**src/rtl/rvc_lsu_5pl.sv**
```systemverilog
// Load/store unit: turns one MEM-stage load/store into one or two word-aligned memory beats,
// then merges, aligns and extends the returned load data into a single response pulse.
module rvc_lsu_5pl #(
  parameter logic [31:0] ADDR_LO     = 32'h0000_1000,
  parameter logic [31:0] ADDR_HI     = 32'h0000_1FFF,
  parameter bit          SPLIT_EN    = 1'b1,
  parameter int unsigned RSP_TIMEOUT = 16
) (
  input  logic        Clock,
  input  logic        Rst,
  input  logic        LsuReqValid,
  output logic        LsuReqReady,
  input  logic        LsuReqWr,
  input  logic [2:0]  LsuReqFunct3,
  input  logic [31:0] LsuReqAddr,
  input  logic [31:0] LsuReqWrData,
  output logic        LsuRspValid,
  output logic        LsuRspErr,
  output logic [31:0] LsuRspData,
  output logic        MemReqValid,
  input  logic        MemReqReady,
  output logic [31:0] MemReqAddr,
  output logic        MemReqWrEn,
  output logic [3:0]  MemReqByteEn,
  output logic [31:0] MemReqWrData,
  input  logic        MemRspValid,
  input  logic [31:0] MemRspData
);

  localparam int unsigned   CW       = $clog2(RSP_TIMEOUT + 1);
  localparam logic [CW-1:0] CNT_LAST = CW'(RSP_TIMEOUT - 1);

  typedef enum logic [2:0] {
    S_IDLE  = 3'd0,
    S_REQ0  = 3'd1,
    S_WAIT0 = 3'd2,
    S_REQ1  = 3'd3,
    S_WAIT1 = 3'd4,
    S_RESP  = 3'd5
  } state_t;

  state_t        r_state;
  logic          r_wr;
  logic [2:0]    r_f3;
  logic [1:0]    r_off;
  logic          r_split;
  logic [3:0]    r_be_hi;
  logic [31:0]   r_wd_hi;
  logic [31:0]   r_word;
  logic [63:0]   r_buf;
  logic [CW-1:0] r_cnt;

  logic [3:0]  w_lanes;
  logic [2:0]  w_nb;
  logic [7:0]  w_mask8;
  logic [32:0] w_last;
  logic [63:0] w_wd64;
  logic        w_err;
  logic [63:0] w_buf_nxt;
  logic [31:0] w_raw;
  logic [31:0] w_ld_data;

  function automatic logic [31:0] ld_extend(input logic [31:0] raw, input logic [2:0] f3);
    logic [31:0] res;
    case (f3[1:0])
      2'd0:    res = {{24{~f3[2] & raw[7]}}, raw[7:0]};
      2'd1:    res = {{16{~f3[2] & raw[15]}}, raw[15:0]};
      default: res = raw;
    endcase
    return res;
  endfunction

  // Decode the incoming request: lane mask over two words, last byte, legality.
  always_comb begin
    w_lanes = 4'b1111;
    w_nb    = 3'd4;
    case (LsuReqFunct3[1:0])
      2'd0:    begin w_lanes = 4'b0001; w_nb = 3'd1; end
      2'd1:    begin w_lanes = 4'b0011; w_nb = 3'd2; end
      2'd2:    begin w_lanes = 4'b1111; w_nb = 3'd4; end
      default: begin w_lanes = 4'b1111; w_nb = 3'd4; end
    endcase
    w_mask8 = {4'b0000, w_lanes} << LsuReqAddr[1:0];
    w_last  = {1'b0, LsuReqAddr} + {30'd0, w_nb} - 33'd1;
    w_wd64  = {32'd0, LsuReqWrData} << {LsuReqAddr[1:0], 3'b000};
    w_err   = (LsuReqFunct3[1:0] == 2'd3) || (LsuReqWr && LsuReqFunct3[2]) ||
              (LsuReqAddr < ADDR_LO) || (w_last > {1'b0, ADDR_HI}) ||
              ((w_mask8[7:4] != 4'b0000) && !SPLIT_EN);
  end

  // Merge the arriving read word into its half of the buffer, then align and extend.
  always_comb begin
    w_buf_nxt = r_buf;
    if (r_state == S_WAIT1) begin
      w_buf_nxt = {MemRspData, r_buf[31:0]};
    end else begin
      w_buf_nxt = {r_buf[63:32], MemRspData};
    end
    w_raw     = 32'(w_buf_nxt >> {r_off, 3'b000});
    w_ld_data = ld_extend(w_raw, r_f3);
  end

  // Transaction FSM; every port output is a register written here.
  always_ff @(posedge Clock) begin
    if (Rst) begin
      r_state      <= S_IDLE;
      r_wr         <= 1'b0;
      r_f3         <= 3'd0;
      r_off        <= 2'd0;
      r_split      <= 1'b0;
      r_be_hi      <= 4'd0;
      r_wd_hi      <= 32'd0;
      r_word       <= 32'd0;
      r_buf        <= 64'd0;
      r_cnt        <= '0;
      LsuReqReady  <= 1'b1;
      LsuRspValid  <= 1'b0;
      LsuRspErr    <= 1'b0;
      LsuRspData   <= 32'd0;
      MemReqValid  <= 1'b0;
      MemReqAddr   <= 32'd0;
      MemReqWrEn   <= 1'b0;
      MemReqByteEn <= 4'd0;
      MemReqWrData <= 32'd0;
    end else begin
      case (r_state)
        S_IDLE: begin
          if (LsuReqValid) begin
            r_wr        <= LsuReqWr;
            r_f3        <= LsuReqFunct3;
            r_off       <= LsuReqAddr[1:0];
            r_split     <= (w_mask8[7:4] != 4'b0000);
            r_be_hi     <= w_mask8[7:4];
            r_wd_hi     <= w_wd64[63:32];
            r_word      <= {LsuReqAddr[31:2], 2'b00};
            r_buf       <= 64'd0;
            LsuReqReady <= 1'b0;
            if (w_err) begin
              r_state     <= S_RESP;
              LsuRspValid <= 1'b1;
              LsuRspErr   <= 1'b1;
              LsuRspData  <= 32'd0;
            end else begin
              r_state      <= S_REQ0;
              MemReqValid  <= 1'b1;
              MemReqAddr   <= {LsuReqAddr[31:2], 2'b00};
              MemReqWrEn   <= LsuReqWr;
              MemReqByteEn <= w_mask8[3:0];
              MemReqWrData <= w_wd64[31:0];
            end
          end
        end
        S_REQ0: begin
          if (MemReqReady) begin
            if (r_wr && r_split) begin
              r_state      <= S_REQ1;
              MemReqAddr   <= r_word + 32'd4;
              MemReqByteEn <= r_be_hi;
              MemReqWrData <= r_wd_hi;
            end else begin
              MemReqValid  <= 1'b0;
              MemReqAddr   <= 32'd0;
              MemReqWrEn   <= 1'b0;
              MemReqByteEn <= 4'd0;
              MemReqWrData <= 32'd0;
              r_cnt        <= '0;
              if (r_wr) begin
                r_state     <= S_RESP;
                LsuRspValid <= 1'b1;
                LsuRspErr   <= 1'b0;
                LsuRspData  <= 32'd0;
              end else begin
                r_state <= S_WAIT0;
              end
            end
          end
        end
        S_WAIT0, S_WAIT1: begin
          if (MemRspValid) begin
            r_buf <= w_buf_nxt;
            if ((r_state == S_WAIT0) && r_split) begin
              r_state      <= S_REQ1;
              MemReqValid  <= 1'b1;
              MemReqAddr   <= r_word + 32'd4;
              MemReqWrEn   <= 1'b0;
              MemReqByteEn <= r_be_hi;
              MemReqWrData <= r_wd_hi;
            end else begin
              r_state     <= S_RESP;
              LsuRspValid <= 1'b1;
              LsuRspErr   <= 1'b0;
              LsuRspData  <= w_ld_data;
            end
          end else if (r_cnt == CNT_LAST) begin
            r_state     <= S_RESP;
            LsuRspValid <= 1'b1;
            LsuRspErr   <= 1'b1;
            LsuRspData  <= 32'd0;
          end else begin
            r_cnt <= r_cnt + CW'(1);
          end
        end
        S_REQ1: begin
          if (MemReqReady) begin
            MemReqValid  <= 1'b0;
            MemReqAddr   <= 32'd0;
            MemReqWrEn   <= 1'b0;
            MemReqByteEn <= 4'd0;
            MemReqWrData <= 32'd0;
            r_cnt        <= '0;
            if (r_wr) begin
              r_state     <= S_RESP;
              LsuRspValid <= 1'b1;
              LsuRspErr   <= 1'b0;
              LsuRspData  <= 32'd0;
            end else begin
              r_state <= S_WAIT1;
            end
          end
        end
        S_RESP: begin
          r_state     <= S_IDLE;
          LsuReqReady <= 1'b1;
          LsuRspValid <= 1'b0;
          LsuRspErr   <= 1'b0;
          LsuRspData  <= 32'd0;
        end
        default: begin
          r_state      <= S_IDLE;
          LsuReqReady  <= 1'b1;
          LsuRspValid  <= 1'b0;
          LsuRspErr    <= 1'b0;
          LsuRspData   <= 32'd0;
          MemReqValid  <= 1'b0;
          MemReqAddr   <= 32'd0;
          MemReqWrEn   <= 1'b0;
          MemReqByteEn <= 4'd0;
          MemReqWrData <= 32'd0;
        end
      endcase
    end
  end

endmodule

```
**config.mk**
```make
export PLATFORM = asap7
export DESIGN_NAME = rvc_lsu_5pl
export DESIGN_NICKNAME = d
export VERILOG_FILES = /design/src/rtl/rvc_lsu_5pl.sv
export SDC_FILE = /design/constraint.sdc
export NUM_CORES = 1
export LEC_CHECK = 0
export BUFFER_PORTS_ARGS = -buffer_cell BUFx2_ASAP7_75t_R
export CORE_ASPECT_RATIO = 1.4
export CORE_MARGIN = 0.5
export CORE_UTILIZATION = 30
export CORNER = BC
export DETAILED_ROUTE_END_ITERATION = 10
export HOLD_SLACK_MARGIN = 5.0
export SLEW_MARGIN = 40
export SYNTH_ARGS = -nofsm -noshare
export SYNTH_HDL_FRONTEND = slang
export SYNTH_SLANG_ARGS = --single-unit
```
**constraint.sdc**
```tcl
# times in ps, capacitances in fF
create_clock -name Clock -period 670 [get_ports Clock]
set_clock_uncertainty 20 [all_clocks]
set_input_delay 33.5 -clock Clock [delete_from_list [all_inputs] [get_ports Clock]]
set_output_delay 33.5 -clock Clock [all_outputs]
set_load 5 [all_outputs]
```
# ---- Word level (Yosys, flattened, before mapping)
# Cells that the tools add are included.
dict set report classes {
  add_sub_neg 4
  order_cmp 2
  eq_ne 21
  shift 3
  muxes 89
  bitwise_logic 5
  n_reduce_logical 22
}
# op count
set ops {}
lappend ops {{$mux 32} 22}
lappend ops {{$pmux 32 s5} 2}
lappend ops {{$mux 64} 3}
lappend ops {{$pmux 32 s4} 1}
lappend ops {{$pmux 64 s2} 1}
lappend ops {{$pmux 32 s2} 1}
lappend ops {{$shl 32x5->64} 1}
lappend ops {{$shr 64x5->32} 1}
lappend ops {{$add 32x3->33} 1}
lappend ops {{$gt 33x13->1 const B} 1}
lappend ops {{$sub 33x1->33 const B} 1}
lappend ops {{$add 32x3->32 const B} 1}
lappend ops {{$lt 32x13->1 const B} 1}
lappend ops {{$mux 1} 28}
lappend ops {{$mux 4} 7}
lappend ops {{$mux 3} 9}
lappend ops {{$mux 5} 5}
lappend ops {{$ne 2x2->1 const B} 10}
lappend ops {{$pmux 4 s5} 1}
lappend ops {{$pmux 5 s3} 1}
lappend ops {{$reduce_and 7->1} 2}
lappend ops {{$pmux 3 s4} 1}
lappend ops {{$pmux 1 s5} 2}
lappend ops {{$pmux 1 s4} 2}
lappend ops {{other kinds (28)} 41}
dict set report word_totals {
  reg_bits 250
  inputBits 105
  elab_cells 165
}

# ---- Depth between registers and ports, before layout
dict set report logic_depth {
  word_depth 9
  ltp_mapped 14
  depth_no_buf 10
}

# ---- Least setup slack after synthesis
# Ideal clock, no wire load.
dict set report synth_path {
  kind {input port to flip-flop}
  from {in LsuReqAddr[5]}
  to {reg MemReqWrData[18]}
  setup_time_ps 10.1
  t_arrival_ps 315.2
  t_required_ps 639.9
  path_slack_ps 324.8
  cell_stages 12
  path_buffers 2
  cell_sequence {BUFx3 > AND4x1 > AO32x1 > AND4x2 > NOR2x2 > AO32x1 > OR5x1 > OR4x1 > OA21x2 > BUFx6f > OR4x1 > OA211x2}
}
dict set report synth_via {
  elab_chain_cells 6
  word_cells_on_any_way 8
}
# item line_no
set synth_rtl {}
lappend synth_rtl {{start: declaration} 15} ;# input logic [31:0] LsuReqAddr,
lappend synth_rtl {{$add 32x3->33} 84} ;# w_last = {1'b0, LsuReqAddr} + {30'd0, w_nb} - 33'd1;
lappend synth_rtl {{$sub 33x1->33} 84}
lappend synth_rtl {{$gt 33x13->1} 87} ;# (LsuReqAddr < ADDR_LO) || (w_last > {1'b0, ADDR_HI}) ||
lappend synth_rtl {{$logic_or 1x1->1 *} 87}
lappend synth_rtl {{$ne 2x2->1 (no source line) *} n/a}
lappend synth_rtl {{$reduce_and 7->1 (no source line) *} n/a}
lappend synth_rtl {{end signal: assignment} 149} ;# MemReqWrData <= w_wd64[31:0];
lappend synth_rtl {{end signal: assignment} 159} ;# MemReqWrData <= r_wd_hi;
lappend synth_rtl {{end signal: assignment} 187} ;# MemReqWrData <= r_wd_hi;
lappend synth_rtl {{end: declaration} 25} ;# output logic [31:0] MemReqWrData,
# Every way passes the cells marked *; elsewhere a longest branch is shown, timed or not.
# A chain may end at the register's enable or synchronous reset.

# ---- Final worst setup path
dict set report layout_path {
  from {reg r_state[2]}
  to {reg r_buf[54]}
}
dict set report layout_via {
  elab_chain_cells 4
  word_cells_on_any_way 11
}
# item line_no
set layout_rtl {}
lappend layout_rtl {{start: declaration} 42} ;# state_t r_state;
lappend layout_rtl {{start signal: assignment} 106} ;# r_state <= S_IDLE;
lappend layout_rtl {{start signal: assignment} 139} ;# r_state <= S_RESP;
lappend layout_rtl {{start signal: assignment} 144} ;# r_state <= S_REQ0;
lappend layout_rtl {{$eq 3x3->1 / $eq 3x2->1 (equally long branches)} {94, 126}}
lappend layout_rtl {{$mux 64 / $reduce_or 2->1 (equally long branches)} {94, 126}}
lappend layout_rtl {{$mux 64, or another cell as far along} 179} ;# if (MemRspValid) begin
lappend layout_rtl {{$pmux 64 s2 / $reduce_and 3->1 (equally long branches)} n/a}
lappend layout_rtl {{end signal: assignment} 180} ;# r_buf <= w_buf_nxt;
lappend layout_rtl {{end: declaration} 50} ;# logic [63:0] r_buf;
# Several ways; a longest one is shown, not always the timed one. The select of a mux whose other input is x is not followed.

==> results.md <==
- The highest achievable clock rate is 2080 MHz.
- The global placement routability congestion is 0.574.
- The tool flagged a number of max-cap violations equal to 0.
- The count of standard-cell rows is 121.
- Sorting the synthesized cells by area gives the leading types as DFFHQNx1_ASAP7_75t_R, OA211x2_ASAP7_75t_R, AO21x1_ASAP7_75t_R.
- The routed design has 6770 µm of wire.
- Leaving out fill and tap cells, the most frequent cell in the layout is BUFx2_ASAP7_75t_R.
- The most numerous cell on the critical path is NOR2x1_ASAP7_75t_R.
- The repair_antennas step left the layout with diodes totalling 0.
- The clock passes through at most 3 buffers.
- The dominant combinational cell family by area after synthesis is compound AO/OA/AOI/OAI gates.
- Sequential cells were found to cover 29.1% of the synthesized design area.
- The element type at the critical path start is a flop.
- Counting flops with an async set or reset pin after synthesis yields a share of 0%.
- The worst-skew pair later-pin latency is 64 ps.
- For this configuration, the core starts out at a cell density of 30.2%.
- The die footprint is 824 µm².
- The highest-utilization routing layer at the global route stage is M2.
- The maximum cell stage delay along the critical path is 99 ps.
- The detailed placer's ending HPWL is 4700 µm.
- In this run the clock root is driven by a BUFx8_ASAP7_75t_R.
- The synthesized netlist devotes 25.7% of its cell area to simple gates.
- The normalized max-slew margin is 42.4%.
- The hold violation total from the final report is 0.
- The adder-cell share of the synthesized area is 0%.
- The layout overhead on the synthesized area is 15.2%.
- The M3 demand-to-capacity share in global routing is 20.1%.
- The residual antenna-violating net count after detailed routing is 0.
- The worst hold slack is 8.14 ps.
- CTS built an H-tree with a depth of 1.
- TritonCTS built the clock tree.
- At the pin with the least slew margin, the transition time is 184 ps.
- The I/O pin count is 210.
- In the global route stage, M2 resource usage came out at 22.0%.
- Setup repair after global routing left no endpoint under its margin.
- For this run, the number of Yosys warnings is 1.
- Buffers inserted during clock tree synthesis total 14.
- The CTS sink count is 230.
- Traced cell by cell, the critical path runs through INVx1, NAND2x1, AND3x1, NOR2x1, NOR2x1, AO21x1, BUFx2, AND2x2.
- Summing all flip-flop and latch instances after layout gives 67.1 µm².
- The top cell types in the final layout, fill and taps aside, are BUFx2_ASAP7_75t_R, DFFHQNx1_ASAP7_75t_R, INVx1_ASAP7_75t_R.
- The path class of the tightest hold or removal check is in2reg.
- The final standard cell utilization of the core is 34.8%.
- Of the cells placed in the final design, the portion with a size suffix greater than 1 is 41.7%.
- The die outline height is 33.8 µm.
- The most used flip-flop cell after synthesis is DFFHQNx1_ASAP7_75t_R.
- The global-route wire length before repair is 9950 µm.
- Once layout is done, the placed cells without fillers occupy 265 µm².
- The M4 layer usage reported by global route is 1.32%.
- The iteration-0 DRC count of the detailed router is 438.
- The sum of overflow across all layers after global routing is 0.
- The final max-slew violation count is 0.
- The core outline area is 762 µm².
- The mapped cell area is 230 µm².
- In this run the power density over the cells is 12,100 mW/mm².
- The number of design rule violations left after detail routing is 0.
- The cell taking the most area after synthesis is DFFHQNx1_ASAP7_75t_R.
- Entering global routing, the biggest net connects 94 pins.
- The filler cells instantiated in the layout total 3,600.
- The synthesized instance count is 1,951.
- The maximum fanout along the worst path is 24.
- The number of gates resized after cts is 0.
- The shortest period the worst path allows is 481 ps.
- The endpoint required time on the critical path is 705 ps.
- The data arrival time of the critical path is 517 ps.
- In the final layout, the multi-input gates occupy 140 µm².
- The number of port buffers is 207.
- The post-synthesis compound-gate area fraction is 32.2%.
- The setup slack of the critical path after layout is 189 ps.
- The top cell type by area accounts for 29.1% of the synthesized area.
- After synthesis the netlist holds a flip-flop and latch count of 230.
- Setup violations remaining at the end of the flow were counted as 0.
- Synthesis instantiated 41 different standard cells from the library.
- For this run, the detailed router's first-pass iteration total came to 4.
- The worst-case IR drop observed on VDD is 3.86 mV.
- Of the total synthesized cell area, the portion taken by XOR and XNOR cells is 3.00%.
- The floorplan die width is 24.4 µm.
- The placement-stage cell area is 241 µm².
- The slack of the worst reg-to-reg path is 189 ps.
- The post-route fraction of the period consumed by the critical path is 71.9%.
- Prior to clock tree synthesis, the placed netlist has a worst setup slack of 163 ps.
- The slowest cell on the critical path is NOR2x1_ASAP7_75t_R.
- The net count reported at finish is 2,362.
- STA classifies the critical path endpoint as a flop.
- The worst setup path category is reg2reg.
- The setup total negative slack is 0 ps.
- Dividing the detail-routed wire length by the instance count gives 2.70 µm.
- The run finished with clean final reports.
- The number of global-route vias before repair is 17,823.
- The total routing resource utilization after global routing is 9.49%.
- The vias per cell is 7.92.
- The cell leakage power is 170 nW.
- The average instance in the mapped netlist occupies 0.118 µm².
- The number of vias in the routed layout is 19,855.
- The clock-pin transition on the worst setup and hold timing paths is 14 ps.
## Yosys cell counts, types with 8 or more instances
cell / instances
AO22x1_ASAP7_75t_R: 18
OA21x2_ASAP7_75t_R: 75
NAND3x1_ASAP7_75t_R: 10
AO32x1_ASAP7_75t_R: 38
DFFHQNx1_ASAP7_75t_R: 230
AND2x2_ASAP7_75t_R: 103
AND5x1_ASAP7_75t_R: 11
AO21x1_ASAP7_75t_R: 159
NAND2x1_ASAP7_75t_R: 125
NOR2x1_ASAP7_75t_R: 122
XNOR2x2_ASAP7_75t_R: 23
AOI21x1_ASAP7_75t_R: 34
XOR2x2_ASAP7_75t_R: 20
INVx1_ASAP7_75t_R: 221
OAI21x1_ASAP7_75t_R: 30
OR4x1_ASAP7_75t_R: 34
BUFx2_ASAP7_75t_R: 144
OA22x2_ASAP7_75t_R: 18
OA211x2_ASAP7_75t_R: 174
AOI211x1_ASAP7_75t_R: 36
OR5x1_ASAP7_75t_R: 12
AND3x1_ASAP7_75t_R: 84
OR3x1_ASAP7_75t_R: 84
BUFx3_ASAP7_75t_R: 23
OR2x2_ASAP7_75t_R: 30
NOR3x1_ASAP7_75t_R: 8
AND4x1_ASAP7_75t_R: 16
AO221x1_ASAP7_75t_R: 12
AOI22x1_ASAP7_75t_R: 35
## critical path: cells and delay by family, from the launching register on
family / cells / cell delay, ps
AO/OA/AOI/OAI: 1 / 15
buffers and inverters: 2 / 76
flip-flops: 1 / 92
AND/OR/NAND/NOR: 5 / 256
## sequential cells by signal, indices dropped and copies added, names as in the netlist
register      flops
r_cnt             5
LsuRspErr         1
r_buf            56
MemReqByteEn      4
MemReqAddr       30
LsuReqReady       1
MemReqValid       1
r_wr              1
r_word           30
r_off             2
r_wd_hi          24
r_state           3
r_f3              3
MemReqWrData     32
LsuRspData       32
LsuRspValid       1
r_be_hi           3
MemReqWrEn        1
## through the flow
| stage | power [mW] | instances |
|---|---|---|
| after floorplan | 2.46 | 1952 |
| after global placement | 2.69 | 2242 |
| after detailed placement | 2.70 | 2244 |
| after CTS | 3.20 | 2500 |
| after global routing | 3.32 | 2507 |
| final | 3.22 | 2507 |
## area by class of cell
class                   instances  area share, %
clock buffers                  23           2.30
clock inverters                 1         0.0385
inverters                     221           3.66
multi-input cells            1327           52.9
flip-flops and latches        230           25.3
well taps                     242           2.66
tie cells                       2         0.0330
repair buffers                461           13.1
## routing by layer
metal / wire length [µm] / share of wire (%) / vias to the layer above
M1: - / - / 7475
M2: 2510 / 37 / 10991
M3: 3410 / 50 / 1211
M4: 577 / 8.5 / 178
M5: 259 / 3.8 / 0
M6: 0 / 0 / 0
M7: 0 / 0 / -
## cell families (layout without fill, tap and decap cells)
| group | after synthesis | in the layout |
|---|---|---|
| buffers and inverters | 393 | 706 |
| flip-flops | 230 | 230 |
| AO/OA/AOI/OAI | 641 | 641 |
| XOR/XNOR | 43 | 43 |
| AND/OR/NAND/NOR | 643 | 643 |
| other | 1 | 2 |
## where the power goes
part           total [mW]  switching, mW  internal (mW)  leakage (nW)
Clock               0.452          0.197          0.255          6.08
Sequential          0.871          0.107          0.764          37.5
Combinational        1.89           1.11          0.779           126
## final timing paths
check              startpoint           to  cells past startpoint
setup / recovery   r_state[2]    r_buf[54]                      8
hold / removal    MemReqReady   r_state[0]                      6
setup reg to reg   r_state[2]    r_buf[54]                      8
hold reg to reg   LsuRspValid  LsuRspValid                      1
## timing repair
action	in CTS	in global routing
endpoints found under the hold margin	136	1
hold buffers	232	1
setup buffers	0	0
(Power assumes the default switching activity.)
